$ cat config.mk
export PLATFORM = asap7
export DESIGN_NAME = sync_fifo_gen2
export DESIGN_NICKNAME = d
export VERILOG_FILES = /design/src/rtl/sync_fifo_gen2.sv
export SDC_FILE = /design/constraint.sdc
export NUM_CORES = 1
export LEC_CHECK = 0
export BUFFER_PORTS_ARGS = -buffer_cell BUFx3_ASAP7_75t_R
export CAP_MARGIN = 30
export CORE_MARGIN = 1
export CORE_UTILIZATION = 55
export CORNER = BC
export CTS_CLUSTER_DIAMETER = 50
export DETAILED_ROUTE_END_ITERATION = 8
export HOLD_SLACK_MARGIN = 12.0
export PLACE_DENSITY = 0.74
export SYNTH_ARGS = -nofsm -noshare
export SYNTH_HDL_FRONTEND = slang
export SYNTH_SLANG_ARGS = --single-unit
$ cat constraint.sdc
# times in ps, capacitances in fF
create_clock -name clk -period 1070 [get_ports clk]
set_input_delay 214 -clock clk [delete_from_list [all_inputs] [get_ports clk]]
set_output_delay 214 -clock clk [all_outputs]
set_load 1 [all_outputs]
$ cat src/rtl/sync_fifo_gen2.sv
// sync_fifo_gen2: parametrised single-clock FIFO with registered-read or
// first-word-fall-through output, occupancy/peak monitor, sticky error
// flags and synchronous flush.
module sync_fifo_gen2 #(
   parameter int unsigned DATA_WIDTH             = 8,
   parameter int unsigned INDEX_WIDTH            = 2,
   parameter int unsigned ALMOST_FULL_THRESHOLD  = 2,
   parameter int unsigned ALMOST_EMPTY_THRESHOLD = 1,
   parameter int unsigned FWFT                   = 0
) (
   input  logic                   clk,
   input  logic                   rst_n,
   input  logic                   wr_en,
   input  logic [DATA_WIDTH-1:0]  wr_data,
   input  logic                   rd_en,
   input  logic                   flush,
   input  logic                   clr_err,
   output logic [DATA_WIDTH-1:0]  rd_data,
   output logic                   rd_valid,
   output logic                   full,
   output logic                   empty,
   output logic                   almost_full,
   output logic                   almost_empty,
   output logic [INDEX_WIDTH:0]   count,
   output logic [INDEX_WIDTH:0]   peak,
   output logic                   overflow,
   output logic                   underflow
);

   localparam int unsigned    DEPTH = 1 << INDEX_WIDTH;
   localparam int unsigned    PW    = INDEX_WIDTH + 1;
   localparam logic [PW-1:0]  DEPTH_C = PW'(DEPTH);
   localparam logic [PW-1:0]  AF_C    = PW'(ALMOST_FULL_THRESHOLD);
   localparam logic [PW-1:0]  AE_C    = PW'(ALMOST_EMPTY_THRESHOLD);
   localparam logic [PW-1:0]  ONE     = PW'(1);

   logic [DATA_WIDTH-1:0] mem [DEPTH];
   logic [PW-1:0]         wr_ptr, rd_ptr;
   logic [PW-1:0]         wr_ptr_nxt, rd_ptr_nxt, count_nxt;
   logic                  wr_acc, rd_acc, ovf_evt, unf_evt;

   // Pointers wrap modulo 2*DEPTH, so their difference is the occupancy 0..DEPTH.
   assign count        = wr_ptr - rd_ptr;
   assign full         = (count == DEPTH_C);
   assign empty        = (count == '0);
   assign almost_full  = (count >= AF_C);
   assign almost_empty = (count <= AE_C);

   // Acceptance, error events and next pointer values from pre-edge state.
   always_comb begin
      wr_acc     = wr_en && !full && !flush;
      rd_acc     = rd_en && !empty && !flush;
      ovf_evt    = wr_en && full && !flush;
      unf_evt    = rd_en && empty && !flush;
      wr_ptr_nxt = wr_ptr;
      rd_ptr_nxt = rd_ptr;
      if (flush) begin
         wr_ptr_nxt = '0;
         rd_ptr_nxt = '0;
      end else begin
         if (wr_acc) wr_ptr_nxt = wr_ptr + ONE;
         if (rd_acc) rd_ptr_nxt = rd_ptr + ONE;
      end
      count_nxt = wr_ptr_nxt - rd_ptr_nxt;
   end

   // Pointer registers.
   always_ff @(posedge clk or negedge rst_n) begin
      if (!rst_n) begin
         wr_ptr <= '0;
         rd_ptr <= '0;
      end else begin
         wr_ptr <= wr_ptr_nxt;
         rd_ptr <= rd_ptr_nxt;
      end
   end

   // Storage array, intentionally not reset.
   always_ff @(posedge clk) begin
      if (wr_acc) mem[wr_ptr[PW-2:0]] <= wr_data;
   end

   // Peak monitor: clr_err restarts it from the new occupancy.
   always_ff @(posedge clk or negedge rst_n) begin
      if (!rst_n)                           peak <= '0;
      else if (clr_err || count_nxt > peak) peak <= count_nxt;
   end

   // Sticky error flags; a new event in the clearing cycle wins.
   always_ff @(posedge clk or negedge rst_n) begin
      if (!rst_n) begin
         overflow  <= 1'b0;
         underflow <= 1'b0;
      end else begin
         if (ovf_evt)      overflow <= 1'b1;
         else if (clr_err) overflow <= 1'b0;
         if (unf_evt)      underflow <= 1'b1;
         else if (clr_err) underflow <= 1'b0;
      end
   end

   generate
      if (FWFT == 0) begin : g_reg_read
         // Registered read: data loads on an accepted pop, valid pulses one cycle.
         always_ff @(posedge clk or negedge rst_n) begin
            if (!rst_n) begin
               rd_data  <= '0;
               rd_valid <= 1'b0;
            end else begin
               rd_valid <= rd_acc;
               if (rd_acc) rd_data <= mem[rd_ptr[PW-2:0]];
            end
         end
      end else begin : g_fwft
         // Head of queue is always presented; valid whenever non-empty.
         assign rd_data  = mem[rd_ptr[PW-2:0]];
         assign rd_valid = !empty;
      end
   endgenerate

endmodule

$ cat asap7_excerpts/config.mk
# Some lines of asap7/config.mk
# The design's config.mk overrides what is set with ?=.
export DONT_USE_CELLS          = *x1p*_ASAP7* *xp*_ASAP7*
export DONT_USE_CELLS          += SDF* ICG*
export IO_PLACER_H             ?= M4
export IO_PLACER_V             ?= M5
export MIN_ROUTING_LAYER       ?= M2
export MIN_CLK_ROUTING_LAYER   ?= M4
export MAX_ROUTING_LAYER       ?= M7
$ cat asap7_excerpts/tech.lef
# Some lines of asap7/lef/asap7_tech_1x_201209.lef
LAYER M1
  TYPE ROUTING ;
  DIRECTION VERTICAL ;
  PITCH 0.036 ;
  WIDTH 0.018 ;
END M1
LAYER M2
  TYPE ROUTING ;
  DIRECTION HORIZONTAL ;
  WIDTH 0.018 ;
  PITCH 0.045 0.036 ;
END M2
LAYER M3
  TYPE ROUTING ;
  DIRECTION VERTICAL ;
  PITCH 0.036 ;
  WIDTH 0.018 ;
END M3
LAYER M4
  TYPE ROUTING ;
  DIRECTION HORIZONTAL ;
  PITCH 0.048 ;
  WIDTH 0.024 ;
END M4
LAYER M5
  TYPE ROUTING ;
  DIRECTION VERTICAL ;
  PITCH 0.048 ;
  WIDTH 0.024 ;
END M5
LAYER M6
  TYPE ROUTING ;
  DIRECTION HORIZONTAL ;
  PITCH 0.064 ;
  WIDTH 0.032 ;
END M6
LAYER M7
  TYPE ROUTING ;
  DIRECTION VERTICAL ;
  PITCH 0.064 ;
  WIDTH 0.032 ;
  TYPE ROUTING ;
  DIRECTION VERTICAL ;
END M7
# Some lines of asap7/lef/asap7sc7p5t_28_R_1x_220121a.lef
SITE asap7sc7p5t
  CLASS CORE ;
  SIZE 0.054 BY 0.270 ;
END asap7sc7p5t
$ cat asap7_excerpts/setRC.tcl
# Some lines of asap7/setRC.tcl
# kohm/um and fF/um, for estimates until the routed wires are extracted.
set_layer_rc -layer M2 -resistance 4.62311E-02 -capacitance 1.84542E-01
set_layer_rc -layer M3 -resistance 3.63251E-02 -capacitance 1.53955E-01
set_layer_rc -layer M4 -resistance 2.03083E-02 -capacitance 1.89434E-01
set_layer_rc -layer M5 -resistance 1.93005E-02 -capacitance 1.71593E-01
set_layer_rc -layer M6 -resistance 1.18619E-02 -capacitance 1.76146E-01
set_layer_rc -layer M7 -resistance 1.25311E-02 -capacitance 1.47030E-01
set_wire_rc -signal -resistance 3.23151E-02 -capacitance 1.73323E-01
set_wire_rc -clock -resistance 5.13971E-02 -capacitance 1.44549E-01
$ cat asap7_excerpts/cells.lib
/* Excerpt of the cell library that the flow read, with its values unchanged. It holds, for a
   selection of cell families, the type with the most total area after synthesis (run 1). It also
   covers part of the worst setup path after synthesis (run 1). Delay tables are given for some arcs
   of that path, cut to the rows and columns near its slews and loads. Where several tables fit an
   arc's edges, the slowest sets its delay; tables that set no delay on this path are left out.
   Further tables are examples, with their first few index points only. All files have the units and
   conditions of the first. Everything else is left out. */
/* asap7/lib/NLDM/asap7sc7p5t_AO_RVT_FF_nldm_211120.lib.gz */
library (asap7sc7p5t_AO_RVT_FF_nldm_211120) {
  delay_model : table_lookup;
  capacitive_load_unit (1,ff);
  leakage_power_unit : "1pW";
  time_unit : "1ps";
  voltage_unit : "1V";
  nom_temperature : 0;
  nom_voltage : 0.77;
  operating_conditions (PVT_0P77V_0C) {
    process : 1;
    temperature : 0;
    voltage : 0.77;
  }
  lu_table_template (delay_template_7x7_x1) {
    variable_1 : input_net_transition;
    variable_2 : total_output_net_capacitance;
  }
  power_lut_template (power_template_7x7_x1) {
    variable_1 : input_transition_time;
    variable_2 : total_output_net_capacitance;
  }
  cell (AO21x1_ASAP7_75t_R) {
    area : 0.08748;
    leakage_power () {
      value : 82.0151;
    }
    pin (Y) {
      direction : output;
      function : "(A1 * A2) + (B)";
      timing () {
        related_pin : "A2";
        timing_sense : positive_unate;
        timing_type : combinational;
        cell_rise (delay_template_7x7_x1) {
          index_1 ("20, 40");
          index_2 ("0.72, 1.44");
          values ( \
            "15.9433, 18.2661", \
            "18.6427, 20.9522" \
          );
        }
      }
      internal_power () {
        related_pin : "B";
        when : "(!A1 * !A2)";
        rise_power (power_template_7x7_x1) {
          index_1 ("5, 10");
          index_2 ("0.72, 1.44, 2.88");
          values ( \
            "0.124563, 0.130423, 0.135505", \
            "0.118582, 0.123404, 0.128664" \
          );
        }
      }
    }
    pin (A1) {
      direction : input;
      capacitance : 0.620008;
    }
    pin (A2) {
      direction : input;
      capacitance : 0.634173;
    }
    pin (B) {
      direction : input;
      capacitance : 0.634463;
    }
  }
}
/* asap7/lib/NLDM/asap7sc7p5t_INVBUF_RVT_FF_nldm_220122.lib.gz */
library (asap7sc7p5t_INVBUF_RVT_FF_nldm_211120) {
  lu_table_template (delay_template_7x7_x1) {
    variable_1 : input_net_transition;
    variable_2 : total_output_net_capacitance;
  }
  cell (BUFx2_ASAP7_75t_R) {
    area : 0.0729;
    pin (Y) {
      direction : output;
      function : "A";
      timing () {
        related_pin : "A";
        timing_sense : positive_unate;
        timing_type : combinational;
        cell_fall (delay_template_7x7_x1) {
          index_1 ("5, 10, 20");
          index_2 ("5.76, 11.52");
          values ( \
            "19.421, 26.363", \
            "21.0313, 27.9712", \
            "24.1683, 31.066" \
          );
        }
      }
    }
    pin (A) {
      direction : input;
      capacitance : 0.577042;
    }
  }
  cell (INVx2_ASAP7_75t_R) {
    area : 0.05832;
    pin (Y) {
      direction : output;
      function : "!A";
      timing () {
        related_pin : "A";
        timing_sense : negative_unate;
        timing_type : combinational;
        cell_rise (delay_template_7x7_x1) {
          index_1 ("20, 40");
          index_2 ("5.76, 11.52, 23.04");
          values ( \
            "15.8389, 23.4689, 38.5453", \
            "21.1601, 30.3434, 45.7047" \
          );
        }
      }
    }
    pin (A) {
      direction : input;
      capacitance : 1.32045;
    }
  }
}
/* asap7/lib/NLDM/asap7sc7p5t_OA_RVT_FF_nldm_211120.lib.gz */
library (asap7sc7p5t_OA_RVT_FF_nldm_211120) {
  lu_table_template (delay_template_7x7_x1) {
    variable_1 : input_net_transition;
    variable_2 : total_output_net_capacitance;
  }
  cell (OA211x2_ASAP7_75t_R) {
    area : 0.11664;
    pin (Y) {
      direction : output;
      function : "(A1 * B * C) + (A2 * B * C)";
      timing () {
        related_pin : "A2";
        timing_sense : positive_unate;
        timing_type : combinational;
        cell_rise (delay_template_7x7_x1) {
          index_1 ("20, 40, 80");
          index_2 ("1.44, 2.88, 5.76");
          values ( \
            "22.9453, 25.7867, 30.5321", \
            "27.1119, 30.025, 34.8583", \
            "32.6219, 35.5712, 40.3539" \
          );
        }
      }
    }
    pin (A1) {
      direction : input;
      capacitance : 0.541166;
    }
    pin (A2) {
      direction : input;
      capacitance : 0.570419;
    }
    pin (B) {
      direction : input;
      capacitance : 0.437017;
    }
    pin (C) {
      direction : input;
      capacitance : 0.447261;
    }
  }
}
/* asap7/lib/NLDM/asap7sc7p5t_SIMPLE_RVT_FF_nldm_211120.lib.gz */
library (asap7sc7p5t_SIMPLE_RVT_FF_nldm_250407) {
  lu_table_template (delay_template_7x7) {
    variable_1 : input_net_transition;
    variable_2 : total_output_net_capacitance;
  }
  cell (AND3x1_ASAP7_75t_R) {
    area : 0.08748;
    pin (Y) {
      direction : output;
      function : "(A * B * C)";
      timing () {
        related_pin : "C";
        timing_sense : positive_unate;
        timing_type : combinational;
        cell_rise (delay_template_7x7) {
          index_1 ("5, 10");
          index_2 ("1.44, 2.88");
          values ( \
            "19.7394, 24.1915", \
            "20.4043, 24.8589" \
          );
        }
      }
    }
    pin (A) {
      direction : input;
      capacitance : 0.653322;
    }
    pin (B) {
      direction : input;
      capacitance : 0.612447;
    }
    pin (C) {
      direction : input;
      capacitance : 0.645417;
    }
  }
  cell (FAx1_ASAP7_75t_R) {
    area : 0.20412;
    pin (CON) {
      direction : output;
      function : "(!A * !B) + (!A * !CI) + (!B * !CI)";
      timing () {
        related_pin : "B";
        timing_sense : negative_unate;
        timing_type : combinational;
        when : "(A * !CI)";
        cell_fall (delay_template_7x7) {
          index_1 ("10, 20, 40, 80");
          index_2 ("1.44, 2.88, 5.76");
          values ( \
            "16.6264, 22.5406, 34.1489", \
            "19.5495, 25.5166, 37.1757", \
            "24.6017, 31.4497, 43.2832", \
            "31.0732, 40.0173, 54.7213" \
          );
        }
      }
    }
    pin (SN) {
      direction : output;
      function : "(A * B * !CI) + (A * !B * CI) + (!A * B * CI) + (!A * !B * !CI)";
    }
    pin (A) {
      direction : input;
      capacitance : 2.04328;
    }
    pin (B) {
      direction : input;
      capacitance : 2.24198;
    }
    pin (CI) {
      direction : input;
      capacitance : 1.65129;
    }
  }
  cell (NOR2x1_ASAP7_75t_R) {
    area : 0.08748;
    cell_leakage_power : 45.8729;
    leakage_power () {
      value : 45.8729;
    }
    pin (Y) {
      direction : output;
      function : "(!A * !B)";
    }
    pin (A) {
      direction : input;
      capacitance : 1.08944;
    }
    pin (B) {
      direction : input;
      capacitance : 1.10419;
    }
  }
  cell (OR3x1_ASAP7_75t_R) {
    area : 0.08748;
    pin (Y) {
      direction : output;
      function : "(A) + (B) + (C)";
      timing () {
        related_pin : "B";
        timing_sense : positive_unate;
        timing_type : combinational;
        cell_fall (delay_template_7x7) {
          index_1 ("5, 10, 20");
          index_2 ("0.72, 1.44");
          values ( \
            "19.2169, 21.7814", \
            "20.2748, 22.8326", \
            "22.4748, 25.0305" \
          );
        }
      }
    }
    pin (A) {
      direction : input;
      capacitance : 0.653695;
    }
    pin (B) {
      direction : input;
      capacitance : 0.613187;
    }
    pin (C) {
      direction : input;
      capacitance : 0.646268;
    }
  }
}
/* asap7/lib/NLDM/asap7sc7p5t_SEQ_RVT_FF_nldm_220123.lib */
library (asap7sc7p5t_SEQ_RVT_FF_nldm_220123) {
  power_lut_template (passive_power_template_7x1) {
    variable_1 : input_transition_time;
  }
  cell (DFFHQNx1_ASAP7_75t_R) {
    area : 0.2916;
    leakage_power () {
      value : 150.698;
    }
    pin (QN) {
      direction : output;
      function : "IQN";
    }
    pin (CLK) {
      direction : input;
      capacitance : 0.52201;
      internal_power () {
        when : "(!D * !QN)";
        fall_power (passive_power_template_7x1) {
          index_1 ("5, 10, 20");
          values ( \
            "0.729938, 0.724046, 0.718802" \
          );
        }
      }
    }
    pin (D) {
      direction : input;
      capacitance : 0.62135;
    }
    ff (IQN,IQNN) {
      clocked_on : "CLK";
      next_state : "!D";
    }
  }
}
Word level (Yosys, flattened, before mapping)

Memory sizes are Yosys's and may differ from the RTL's. A register that Yosys moved wholly into a read port is not among the register bits.
Cells that the tools add are included.

Bits in latches: 0
RAM bits: 32
Input bits: 14
Memories: 1
Flip-flop bits (word level): 12
Bits in read-only memories: 0

Bitwise gates (word level): 0
Order comparisons: 3
Shift operators: 0
Multiplexer cells: 9
Eq/ne operators: 1
Div/mod/pow operators: 0
Multipliers: 0
$add $sub $neg: 4
Reductions and logical operators: 16

Memories:

| memory | depth | bits a word | rd ports | clocked after Yosys merged registers in | wr ports | line | RTL |
|---|---|---|---|---|---|---|---|
| mem    | 4     | 8           | 1        | 1                                       | 1        | 37   | `logic [DATA_WIDTH-1:0] mem [DEPTH];` |

Operator list:

| operator                                                           | number |
|---|---|
| 2-to-1 mux 3 bit                                                   | 4 |
| logical AND 1 bit                                                  | 8 |
| adder 3 x 1 -> 3 bit (second input constant)                       | 2 |
| subtractor 3 bit                                                   | 2 |
| 2-to-1 mux 1 bit                                                   | 5 |
| logical NOT 1 bit                                                  | 4 |
| nonzero test 2 bit                                                 | 2 |
| equality test 3 bit (second input constant)                        | 1 |
| greater-or-equal comparator 3 x 2 -> 1 bit (second input constant) | 1 |
| > comparator 3 bit                                                 | 1 |
| <= comparator 3 x 1 -> 1 bit (second input constant)               | 1 |
| logical NOT 3 bit                                                  | 1 |
| logical OR 1 bit                                                   | 1 |

Depth between registers and ports, before layout

Gate-level depths: netlist (run 1).

Word-level depth: 10
Depth in mapped cells: 18
Gate-level depth less buffers: 16

Least setup slack after synthesis (run 1)

No wires, ideal clock.

Path kind: input-to-reg
Start point: input port flush
End point: register peak[0]
Path slack: 597.2 ps
Arrival time: 457.9 ps
Buffers on the path: 3
Setup time: 14.9 ps
Stages on the path: 11
Cells stage by stage: BUFx4 -> OR3x1 -> BUFx2 -> INVx2 -> AO21x1 -> AND3x1 -> FAx1 -> BUFx2 -> OA211x2 -> OR5x1 -> AND4x2

Word-level cells in the longest chain between the ends: 7

Ends and longest elaborated chain:

| element                | line | RTL |
|---|---|---|
| start: declaration     | 16   | `input logic flush,` |
| logical NOT 1 bit      | 52   | `rd_acc = rd_en && !empty && !flush;` |
| logical AND 1 bit      | 52   |  |
| net rd_acc             | 40   | `logic wr_acc, rd_acc, ovf_evt, unf_evt;` |
| 2-to-1 mux 3 bit       | 62   | `if (rd_acc) rd_ptr_nxt = rd_ptr + ONE;` |
| 2-to-1 mux 3 bit       | 57   | `if (flush) begin` |
| net rd_ptr_nxt[1]      | 39   | `logic [PW-1:0] wr_ptr_nxt, rd_ptr_nxt, count_nxt;` |
| subtractor 3 bit       | 64   | `count_nxt = wr_ptr_nxt - rd_ptr_nxt;` |
| net count_nxt[1]       | 39   |  |
| > comparator 3 bit     | 86   | `else if (clr_err \|\| count_nxt > peak) peak <= count_nxt;` |
| logical OR 1 bit       | 86   |  |
| end signal: assignment | 86   |  |
| end: declaration       | 25   | `output logic [INDEX_WIDTH:0] peak,` |

The timed path passes the listed nets, and every way through them passes these cells.
A chain may end at the register's enable or synchronous reset.

Worst setup path in the final report (run 1)

Start point: register rd_ptr[0]
End point: register peak[0]

Word-level cells in the longest chain between the ends: 10

Ends and longest elaborated chain:

| element                                                         | line   | RTL |
|---|---|---|
| start: declaration                                              | 38     | `logic [PW-1:0] wr_ptr, rd_ptr;` |
| start signal: assignment                                        | 74     | `rd_ptr <= rd_ptr_nxt;` |
| subtractor 3 bit                                                | 43     | `assign count = wr_ptr - rd_ptr;` |
| equality test 3 bit / logical NOT 3 bit (equally long branches) | 44, 45 |  |
| logical NOT 1 bit, on equally long branches                     | 51, 52 |  |
| logical AND 1 bit, on equally long branches (2 in series)       | 51, 52 |  |
| 2-to-1 mux 3 bit, on equally long branches                      | 61, 62 |  |
| 2-to-1 mux 3 bit                                                | 57     |  |
| subtractor 3 bit (*)                                            | 64     |  |
| net count_nxt[1]                                                | 39     |  |
| > comparator 3 bit (*)                                          | 86     |  |
| logical OR 1 bit (*)                                            | 86     |  |

The timed path passes the listed nets; every way through them passes the cells marked *.

Use of the excerpt's cells after synthesis (run 1)

Instances and area:

| cell type                     | number | area of all instances (sq um) |
|---|---|---|
| DFFHQNx1                      | 32     | 9.331 |
| AO21x1                        | 36     | 3.149 |
| NOR2x1                        | 34     | 2.974 |
| OA211x2                       | 19     | 2.216 |
| OR3x1                         | 16     | 1.400 |
| BUFx2                         | 11     | 0.802 |
| FAx1                          | 2      | 0.408 |
| AND3x1                        | 3      | 0.262 |
| INVx2                         | 3      | 0.175 |
| types not in the excerpt (33) | 158    | 20.354 |
| all cells                     | 314    | 41.072 |

Cell delays on the worst setup path before layout (run 1)

No wires, ideal clock.

Path kind: input-to-reg
Arrival at the input port: 214.0 ps

Arc by arc:

| cell type | timing arc | edge in and out | input slew (ps) | fanout | output load (fF) | cell delay (ps) | output arrival (ps) |
|---|---|---|---|---|---|---|---|
| BUFx4     | A -> Y     | fall -> fall    | 0.0             | 10     | 7.17             | 21.0            | 235.0 |
| OR3x1     | B -> Y     | fall -> fall    | 14.7            | 1      | 0.58             | 20.8            | 255.8 |
| BUFx2     | A -> Y     | fall -> fall    | 7.9             | 10     | 7.19             | 22.1            | 277.9 |
| INVx2     | A -> Y     | fall -> rise    | 20.7            | 10     | 6.45             | 16.9            | 294.8 |
| AO21x1    | A2 -> Y    | rise -> rise    | 23.0            | 1      | 0.65             | 16.1            | 310.9 |
| AND3x1    | C -> Y     | rise -> rise    | 7.8             | 2      | 2.86             | 24.5            | 335.4 |
| FAx1      | B -> CON   | rise -> fall    | 21.6            | 2      | 2.06             | 22.5            | 358.0 |
| FAx1      | CON -> SN  | fall -> rise    | 30.5            | 1      | 0.58             | 14.1            | 372.0 |
| BUFx2     | A -> Y     | rise -> rise    | 24.3            | 6      | 5.70             | 24.2            | 396.2 |
| OA211x2   | A2 -> Y    | rise -> rise    | 20.1            | 2      | 1.16             | 22.4            | 418.7 |
| OR5x1     | D -> Y     | rise -> rise    | 9.8             | 1      | 0.61             | 15.5            | 434.2 |
| AND4x2    | B -> Y     | rise -> rise    | 7.7             | 1      | 0.62             | 23.7            | 457.9 |

Arrival time: 457.9 ps
Required time: 1,055.1 ps
Path slack: 597.2 ps

==> results by group, run 1 <==
Setup path
  – Crit path cell chain: INVx1 > NAND2x1 > FAx1 > XNOR2x1 > XNOR2x1 > INVx4 > NAND2x1 > INVx2 > OR4x1 > NOR2x1 > OR3x1 > FAx1 > OA211x2 > OR5x1 > AND4x2
  – Req. time, crit path: 1117 ps
  – FF-to-FF End: peak[0]$_DFFE_PN0P_
  – Crit start category: register
  – Worst reg2reg startpoint: rd_ptr[0]$_DFF_PN0_
  – Worst Setup End Kind: register
  – Register-to-register setup slack: 501 ps
  – Crit path max fanout: 16
  – Worst stage delay on the critical path: a little under 100 ps
  – WP buf/inv: 3
  – CP max-delay cell: FAx1
  – Critical path arrival: 616 ps
  – CP top delay family: simple AND/OR/NAND/NOR gates
  – Register-to-Register Path Depth: 15
  – CP Class: register to register

Clock tree
  – Clock Tree Buf Depth: 2
  – Worst-Skew Late Latency: 43 ps
  – Clock tree sinks: 52
  – Post-CTS setup buffers: 0
  – Clock slew seen by the registers of the worst setup and hold paths: 36 ps
  – CTS Hold Buffers Added: 0
  – TritonCTS Buffers: 5
  – H-tree levels: 2
  – TritonCTS clock tree: built
  – CTS Root Cell: BUFx2
  – Cells resized by post-CTS repair: 0

Layout
  – Share of post-route cells with drive strength above 1: 29.0%
  – Post-route cell area: 45.8 um^2
  – Final Core Density: 63.7%
  – Syn-to-layout area delta: 11.4%
  – N_diodes: 0
  – Final nets: between 300 and 400

Worst hold path
  – Worst hold path type: register to register
  – Hold endpoint: mem[3][7]$_DFFE_PP_
  – Hold path depth: 2
  – Hold Startpoint: mem[3][7]$_DFFE_PP_

Routing
  – DR WL/cell: 1.61 um
  – DR WL M3: 312 um
  – DRC errors left: 0
  – Vias per cell: 6.52
  – Final wirelength: 677 um
  – First-iteration detailed-routing DRC count: 84
  – DR WL M4: 55 um
  – Vias: about 2700
  – 1st-pass router iterations: 2
  – ANT nets after route: 0
  – M2 wire length: 289 um

Floorplan
  – Die Y: approximately 11 um
  – I/O Pins: 35
  – Initial core utilization: around 57%
  – Die ar.: 113 um^2
  – Core Area: just over 70 um^2
  – Die extent in x: about 11 um
  – Row count: 31

Synth
  – Ys Warns: 1
  – Async SR Flop Fraction: between 30% and 40%
  – Synth Register Bits: 52
  – Syn Area/Cell: 0.131 um^2
  – Gate Count Post-Synth: 314
  – Synthesized area: 41.1 um^2
  – Netlist cell types: 42
  – Register area share after synthesis: 41.2%
  – Top FF cell, synth: DFFHQNx1

STA
  – Unrepaired setup endpoints after global routing: no
  – Worst Clk Skew: 4.50 ps
  – Final WS setup: 501 ps
  – Final Max Slew Viols: 0
  – Slew at the pin with the worst max-slew slack: 127 ps
  – Hold Vio Cnt, Final: 0
  – Final Cycle Share: 53.2%
  – Normalized max-slew margin: 60.4%
  – Setup Viol. Count Final: 0
  – Setup TNS: 0 ps
  – Fin crit period: 569 ps
  – Highest Clock Rate: about 1.8 GHz

Placed design
  – HPWL after DPL: around 500 um
  – Area after DPL: 45.1 um^2
  – Placer Congestion: 0.552
  – Port bufs: 34
  – Setup slack at placement: 508 ps

Pwr
  – Worst vdd ir: 0.00180 V
  – Total power divided by cell area: 8660 nW/um^2
  – Leakage: 25.4 nW
  – Total power draw: 396 uW

Global routing
  – Grt ovf: 0
  – Via count of the first global-routing pass: between 2000 and 3000
  – First-pass GRT wire length: 1140 um
  – GR Util All Layers: 7.66%
  – Largest net degree at the start of global routing: 39

Flow run
  – Max Cap Viol: 0

Status
  – Status: completed
-- synth_stat cells (3+ instances only) --
master	n	area, um^2
INVx1	45	1.97
AO21x1	36	3.15
NOR2x1	34	2.97
DFFHQNx1	32	9.33
NAND2x1	24	2.10
DFFASRHQNx1	20	7.58
OA211x2	19	2.22
OR3x1	16	1.40
BUFx2	11	0.802
OA21x2	11	1.12
AND2x2	7	0.612
AND4x1	4	0.408
AND3x1	3	0.262
INVx2	3	0.175
NAND3x1	3	0.481
OR2x2	3	0.262
OR3x4	3	0.394
OR4x1	3	0.306
XNOR2x1	3	0.525
XNOR2x2	3	0.481
-- area by class of cell --
class | instances | area (um^2)
Fill cell | 430 | 26.1
Multi-Input combinational cell | 195 | 20.3
Sequential cell | 52 | 16.9
Timing Repair Buffer | 35 | 3.06
Inverter | 49 | 2.23
Tap cell | 62 | 1.81
Tie cell | 20 | 0.875
Clock buffer | 5 | 0.365
Clock inverter | 3 | 0.248
-- worst max-delay path by stage --
stage | startpoint | endpoint | cells after the start
after global routing | rd_ptr[0]$_DFF_PN0_ | peak[0]$_DFFE_PN0P_ | 15
final | rd_ptr[0]$_DFF_PN0_ | peak[0]$_DFFE_PN0P_ | 15
after global placement | rd_ptr[0]$_DFF_PN0_ | peak[0]$_DFFE_PN0P_ | 15
after floorplan | flush | peak[0]$_DFFE_PN0P_ | 11
after CTS | rd_ptr[0]$_DFF_PN0_ | peak[0]$_DFFE_PN0P_ | 15
after detailed placement | rd_ptr[0]$_DFF_PN0_ | peak[0]$_DFFE_PN0P_ | 15
-- stage by stage --
| stage | hold slack [ps] | instances |
|---|---|---|
| after detailed placement | 46.3 | 413 |
| after CTS | 47.6 | 421 |
| after floorplan | 44.9 | 333 |
| final | 48.1 | 421 |
| after global placement | 45.9 | 413 |
| after global routing | 47.8 | 421 |
-- cell families after synthesis --
family | count (synthesis) | share of synthesized area [%]
buffers and inverters | 66 | 9.41
XOR/XNOR | 7 | 2.84
other | 1 | 0.106
adder cells (fa/ha/maj) | 2 | 0.994
AND/OR/NAND/NOR | 108 | 24.8
AO/OA/AOI/OAI | 78 | 20.7
flip-flops | 52 | 41.2
-- cell usage in the layout, fill, tap and decap left out, drive strengths merged, types with 8 or more instances in the layout --
cell type,instances
INV,52
BUF,40
AO21,37
NOR2,34
DFFHQN,32
NAND2,24
DFFASRHQN,20
TIEHI,20
OR3,20
OA211,19
OA21,11
AND2,8
-- worst register-to-register path: cells and delay by family (launching register included) --
family / cells / stage delay [ps]
buffers and inverters: 3 / 63
AO/OA/AOI/OAI: 1 / 48
adder cells (fa/ha/maj): 2 / 123
AND/OR/NAND/NOR: 7 / 201
XOR/XNOR: 2 / 62
flip-flops: 1 / 77
-- sequential cells by signal, summed over array words and instances (netlist names) --
name       flops
rd_ptr         3
rd_valid       1
overflow       1
underflow      1
wr_ptr         3
mem           32
rd_data        8
peak           3
-- power by group --
group | total, mW | switching, mW | internal (mW)
Clock | 0.0333 | 0.0249 | 0.00835
Combinational | 0.208 | 0.0921 | 0.116
Sequential | 0.154 | 0.0264 | 0.128
-- layer usage --
layer	global-route usage [%]	vias to the layer above	part of all wire, %
M7	0	-	0
M6	0	0	0
M1	-	1093	-
M2	18.5	1507	43
M4	2.45	22	8.1
M3	14.7	122	46
M5	1.80	0	3.0
No activity file was read; power rests on OpenSTA's default activity.
==> run 2: changes to the inputs <==
ABC_AREA = 1   (was default)
clock period = 580 ps   (was 1070 ps; I/O delays follow)
==> run 2 against run 1 <==
  * Clock-buffer cell count up 1
  * Final cell count down 2.1%
  * Critical path type unchanged
  * Sequential power up 30%
  * Synthesized area down 3.3%
  * Final area down 1.3%
==> results by group, run 2 <==
Setup path
  – Req. time, crit path: 610 ps
  – Worst Setup End Kind: register
  – Most used cell, CP: INVx1
  – Register-to-register setup slack: 115 ps
  – Crit path cell chain: INVx1 > FAx1 > XOR2x1 > XOR2x2 > AOI21x1 > AND2x2 > NOR2x1 > INVx1 > AND3x1 > INVx1 > FAx1 > OA21x2 > INVx1 > OAI21x1 > OAI21x1 > NAND3x1 > NAND2x1
  – Crit start category: register
  – Worst reg2reg startpoint: wr_ptr[1]$_DFF_PN0_
  – Critical path arrival: 495 ps
  – FF-to-FF End: peak[0]$_DFFE_PN0P_
  – CP Class: register to register
  – Crit path max fanout: 12
  – CP max-delay cell: DFFASRHQNx1
  – Register-to-Register Path Depth: 17
  – Worst stage delay on the critical path: 76 ps

Synth
  – Synth Register Bits: 52
  – Netlist cell types: 28
  – Synthesized area: 39.7 um^2
  – Ys Warns: 1
  – Register area share after synthesis: 42.6%
  – Top FF cell, synth: DFFHQNx1
  – Post-synth top area cell: DFFHQNx1
  – Synth top area cells: DFFHQNx1 23%, DFFASRHQNx1 19%, NAND2x1 11%
  – Top-area cell type share of the netlist area: 23.5%
  – Top-count cell post-synth: NAND2x1
  – Syn Area/Cell: 0.133 um^2
  – Most frequent cells after synthesis: 52 x NAND2x1, 40 x INVx1, 32 x DFFHQNx1
  – Gate Count Post-Synth: 299
  – Async SR Flop Fraction: 38.5%

STA
  – Final Cycle Share: 80.2%
  – Hold Vio Cnt, Final: 0
  – Highest Clock Rate: 2.15 GHz
  – Normalized max-slew margin: between 60 and 70%
  – Setup TNS: 0 ps
  – Worst Clk Skew: ~4.4 ps
  – Final Max Slew Viols: 0
  – Fin crit period: 465 ps
  – Unrepaired setup endpoints after global routing: no
  – Setup Viol. Count Final: 0
  – Slew at the pin with the worst max-slew slack: around 120 ps

Pwr
  – Internal power: roughly 270 uW
  – Total power divided by cell area: 8880 nW/um^2
  – NetSw: approximately 130 uW
  – Clock share of power: 14.3%
  – Gate power share: between 30% and 40%
  – Sw frac: between 30 and 40%
  – Leakage: about 25 nW
  – Sequential share of power: between 40% and 50%
  – Worst vdd ir: around 0.0018 V
  – Total power draw: 401 uW

Layout
  – Syn-to-layout area delta: 13.7%
  – N_diodes: 0
  – Most common cell after layout, fill and taps aside: NAND2x1
  – Share of post-route cells with drive strength above 1: 26.0%
  – Final nets: approximately 370
  – Most frequent cells in the layout: 52 x NAND2x1, 40 x INVx1, 37 x BUFx3
  – Max FFs per register: 32

Clock tree
  – Clock Tree Buf Depth: 2
  – CTS Root Cell: BUFx2
  – Post-CTS setup buffers: 0
  – Clock tree sinks: 52
  – Cells resized by post-CTS repair: 0
  – CTS Hold Buffers Added: 0
  – TritonCTS Buffers: 5
  – TritonCTS clock tree: built
  – Worst-Skew Late Latency: 43 ps
  – H-tree levels: 2
  – Clock slew seen by the registers of the worst setup and hold paths: 33 ps

Floorplan
  – Row count: 31
  – Die extent in x: approximately 10 um
  – Die Y: 10.5 um
  – Core Area: 70.5 um^2
  – Die ar.: ~110 um^2
  – I/O Pins: 35
  – Initial core utilization: 56.3%

Global routing
  – First-pass GRT wire length: 1110 um
  – Grt ovf: 0
  – Largest net degree at the start of global routing: 27
  – Via count of the first global-routing pass: 2310
  – GR Util All Layers: 7.74%

Worst hold path
  – Hold path depth: 2
  – Hold endpoint: mem[0][0]$_DFFE_PP_
  – Worst hold path type: register to register
  – Hold Startpoint: mem[0][0]$_DFFE_PP_

Flow run
  – Max Cap Viol: 0

Placed design
  – Placer Congestion: 0.572
  – Port bufs: 34
  – HPWL after DPL: ~480 um

Routing
  – Vias: 2554
  – First-iteration detailed-routing DRC count: 72
  – Vias per cell: about 6.2
  – Final wirelength: approximately 660 um
  – DRC errors left: 0
  – 1st-pass router iterations: 5
  – DR WL/cell: 1.60 um
  – ANT nets after route: 0

Status
  – Status: completed
[run 2: cell types whose count changed after synthesis, moves of 5 or more]
cell and change:
OA211x2 -19, AO21x1 -11, AND3x1 +6, INVx1 -5, OA21x2 +14, NAND2x1 +28, OR3x1 -16, AOI21x1 +10
NOR2x1 -12, AO32x1 +8, XOR2x2 +6, OAI21x1 +7
[run 2: cells by family after synthesis]
family / count (synthesis) / synth area share, %
and+or+nand+nor: 98 / 23.3
DFF: 52 / 42.6
other: 1 / 0.110
adders and majority gates: 2 / 1.03
xor gates and xnor gates: 13 / 5.36
buffers and inverters: 54 / 7.16
AOI/OAI and AO/OA: 79 / 20.4
[run 2: power by group through the flow]
stage,Clock [mW],Sequential (mW),Combinational (mW)
final,0.0572,0.200,0.144
after global routing,0.0608,0.202,0.151
after CTS,0.0582,0.200,0.145
after detailed placement,0,0.205,0.144
after global placement,0,0.205,0.143
after floorplan,0,0.202,0.109
[run 2: area by class of cell]
type                            instances  area, um^2
Fill cell                             403        25.3
Tie cell                               20       0.875
Multi-Input combinational cell        192        19.9
Timing Repair Buffer                   37        3.24
Inverter                               42        1.90
Clock buffer                            6       0.437
Clock inverter                          1      0.0875
Tap cell                               62        1.81
Sequential cell                        52        16.9
[run 2: metal layers]
metal,vias up,routed length [um],global-route usage (%),part of all wire (%)
M7,-,0,0,0
M6,0,0,0,0
M5,0,12,1.64,1.8
M4,18,54,2.31,8.2
M3,127,315,15.3,48
M2,1382,278,18.4,42
M1,1027,-,-,-
[run 2: through the flow]
stage / setup WS (ps) / instance area [um^2] / util [%] / std cells / hold slack (ps)
finish: 115 / 45.2 / 64.1 / 412 / 46.0
global route: 99.5 / 45.2 / 64.1 / 412 / 47.8
CTS: 118 / 45.2 / 64.1 / 412 / 46.2
detailed placement: 124 / 44.6 / 63.3 / 405 / 44.5
global placement: 133 / 44.6 / 63.3 / 405 / 44.5
floorplan: 140 / 40.5 / - / 318 / 43.5
[run 2: worst max-delay path, delay by kind of cell (launching register included)]
family	cells	cell delay, ps
fa+ha+maj	2	95
xor+xnor	2	62
simple gates	5	68
buf+inv	4	67
flops	1	76
compound gates	4	81
[run 2: worst max path at each step]
stage	start	slack, ps	depth (start not counted)	endpoint
2_1_floorplan	rd_ptr[0]$_DFF_PN0_	140	20	peak[1]$_DFFE_PN0P_
3_3_place_gp	wr_ptr[1]$_DFF_PN0_	133	17	peak[1]$_DFFE_PN0P_
3_5_place_dp	wr_ptr[1]$_DFF_PN0_	124	17	peak[0]$_DFFE_PN0P_
4_1_cts	wr_ptr[1]$_DFF_PN0_	118	17	peak[0]$_DFFE_PN0P_
5_1_grt	wr_ptr[1]$_DFF_PN0_	100	17	peak[1]$_DFFE_PN0P_
6_report	wr_ptr[1]$_DFF_PN0_	115	17	peak[0]$_DFFE_PN0P_
==> run 3: changes to the inputs <==
clock period = 465 ps   (was 580 ps; I/O delays follow)
==> run 3 against run 2 <==
  * Register-to-register slack got worse by 70 ps
  * Final cell count is 0.73% higher
  * Sequential cell count stayed put
  * Fmax is 11% higher
  * Combinational power grew 25%
  * Clock-buffer cell count is 1 higher
  * Worst hold slack got worse by 0.16 ps
  * Power grew 32%
  * Critical path depth is the same
  * Die area unchanged
  * First-iteration DRC count down 61%
  * Critical endpoint unchanged
==> results by group, run 3 (synthesis results as in run 2) <==
Floorplan
  – Initial core utilization: 56.3%
  – Core Area: 70.5 um^2
  – Row count: 31
  – Die ar.: between 100 and 150 um^2
  – Die extent in x: 10.5 um
  – Die Y: 10.5 um
  – I/O Pins: 35

Status
  – Status: completed

Clock tree
  – Post-CTS setup buffers: 0
  – Clock slew seen by the registers of the worst setup and hold paths: 36 ps
  – TritonCTS clock tree: built
  – Worst-Skew Late Latency: 42 ps
  – CTS Root Cell: BUFx2
  – TritonCTS Buffers: 5
  – Cells resized by post-CTS repair: 0
  – Clock tree sinks: 52
  – CTS Hold Buffers Added: 0
  – H-tree levels: 2
  – Clock Tree Buf Depth: 2

Setup path
  – Most used cell, CP: INVx1
  – Worst stage delay on the critical path: 67 ps
  – WP buf/inv: 3
  – Req. time, crit path: 496 ps
  – CP max-delay cell: DFFASRHQNx1
  – Critical path arrival: 451 ps
  – CP top delay family: simple AND/OR/NAND/NOR gates
  – Crit start category: register
  – CP Class: register to register
  – Crit path cell chain: NAND2x1 > FAx1 > XOR2x1 > XOR2x2 > AOI21x1 > AND2x2 > NOR2x1 > INVx1 > AND3x1 > INVx1 > FAx1 > OA21x2 > INVx1 > OAI21x1 > OAI21x1 > NAND3x1 > NAND2x1
  – Crit path max fanout: 6
  – Worst Setup End Kind: register

STA
  – Setup TNS: 0 ps
  – Normalized max-slew margin: 63.1%
  – Hold Vio Cnt, Final: 0
  – Final Cycle Share: 90.4%
  – Unrepaired setup endpoints after global routing: no
  – Worst Clk Skew: 4.27 ps
  – Fin crit period: about 420 ps
  – Setup Viol. Count Final: 0
  – Highest Clock Rate: 2.38 GHz
  – Final Max Slew Viols: 0
  – Slew at the pin with the worst max-slew slack: about 120 ps

Placed design
  – HPWL after DPL: 508 um
  – Placer Congestion: 0.601
  – Area after DPL: 44.8 um^2
  – Port bufs: 34

Worst hold path
  – Worst hold path type: primary input to asynchronous set/reset pin

Pwr
  – Clock share of power: 19.2%
  – NetSw: between 150 and 200 uW
  – Leakage: between 20 and 30 nW
  – Worst vdd ir: between 0.002 and 0.0025 V
  – Sequential share of power: between 40% and 50%
  – Gate power share: between 30% and 40%
  – Sw frac: 31.1%
  – Total power divided by cell area: 11600 nW/um^2
  – Internal power: 365 uW

Global routing
  – Global route hottest layer: M2
  – First-pass GRT wire length: 1160 um
  – M4 usage: 2.31%
  – GR Util All Layers: 8.20%
  – Largest net degree at the start of global routing: 26
  – Grt ovf: 0
  – Via count of the first global-routing pass: 2398
  – M2 Use GR: 19.1%
  – M3 usage: 16.6%

Layout
  – Post-route cell area: 45.8 um^2
  – Syn-to-layout area delta: 15.2%
  – Max FFs per register: 32
  – Final Core Density: 64.9%
  – N_diodes: 0
  – Final nets: roughly 370
  – Filler cells: 409
  – Share of post-route cells with drive strength above 1: about a quarter
  – Most frequent cells in the layout: 52 x NAND2x1, 40 x INVx1, 39 x BUFx3
  – Most common cell after layout, fill and taps aside: NAND2x1

Routing
  – Final wirelength: 695 um
  – Vias: 2626
  – DRC errors left: 0
  – DR WL/cell: 1.67 um
  – First-iteration detailed-routing DRC count: 28
  – Vias per cell: 6.33
  – ANT nets after route: 0
  – 1st-pass router iterations: 3

Flow run
  – Max Cap Viol: 0
==> run 3: cell types whose count changed in the layout (fill, tap and decap cells not counted), sizes merged <==
cell  before  now
BUF       43   46
==> run 3: path summary, 6_finish.rpt <==
path	endpoint	cells past startpoint	slack [ps]	from
worst max-delay path	peak[0]$_DFFE_PN0P_	17	45	wr_ptr[0]$_DFF_PN0_
worst min-delay path	rd_data[5]$_DFFE_PN0P_	1	46	rst_n
worst max register to register	peak[0]$_DFFE_PN0P_	17	45	wr_ptr[0]$_DFF_PN0_
worst min register to register	mem[0][0]$_DFFE_PP_	2	46	mem[0][0]$_DFFE_PP_
max in group asynchronous	rd_data[0]$_DFFE_PN0P_	1	402	rst_n
min in group clk	mem[0][0]$_DFFE_PP_	2	46	mem[0][0]$_DFFE_PP_
==> run 3: power by group through the flow <==
| stage | logic (mW) | clock network, mW | registers (mW) |
|---|---|---|---|
| 3_3_place_gp | 0.179 | 0 | 0.254 |
| 2_1_floorplan | 0.136 | 0 | 0.251 |
| 5_1_grt | 0.189 | 0.108 | 0.252 |
| 6_report | 0.180 | 0.102 | 0.249 |
| 4_1_cts | 0.181 | 0.104 | 0.249 |
| 3_5_place_dp | 0.180 | 0 | 0.255 |
==> run 3: layer usage <==
metal  vias to the layer above  routed length, um
M2                        1433                279
M3                         140                337
M5                           0                 17
M7                           -                  0
M6                           0                  0
M1                        1031                  -
M4                          22                 61
==> run 3: worst register-to-register path, stage by stage (launching register included) <==
cell and delay, ps:
DFFASRHQNx1 67, NAND2x1 23, FAx1 26, XOR2x1 28, XOR2x2 30, AOI21x1 23, AND2x2 22, NOR2x1 8
INVx1 8, AND3x1 20, INVx1 11, FAx1 56, OA21x2 31, INVx1 9, OAI21x1 10, OAI21x1 16
NAND3x1 11, NAND2x1 9
==> run 3: through the flow <==
stage	worst slack [ps]	hold slack [ps]	instances	power, mW
2_1_floorplan	25.0	43.5	318	0.387
3_3_place_gp	60.3	44.4	407	0.434
3_5_place_dp	51.4	44.3	407	0.435
6_report	44.6	45.8	415	0.530
4_1_cts	44.2	46.2	415	0.534
5_1_grt	23.0	43.4	415	0.548
==> run 3: final cells by class <==
class	instances	area, um^2	area share [%]
multi-input combinational	192	19.9	43.5
sequential	52	16.9	37.0
timing repair buffer	39	3.41	7.46
inverter	42	1.90	4.14
tap	62	1.81	3.95
tie	20	0.875	1.91
clock buffer	7	0.831	1.82
clock inverter	1	0.102	0.223
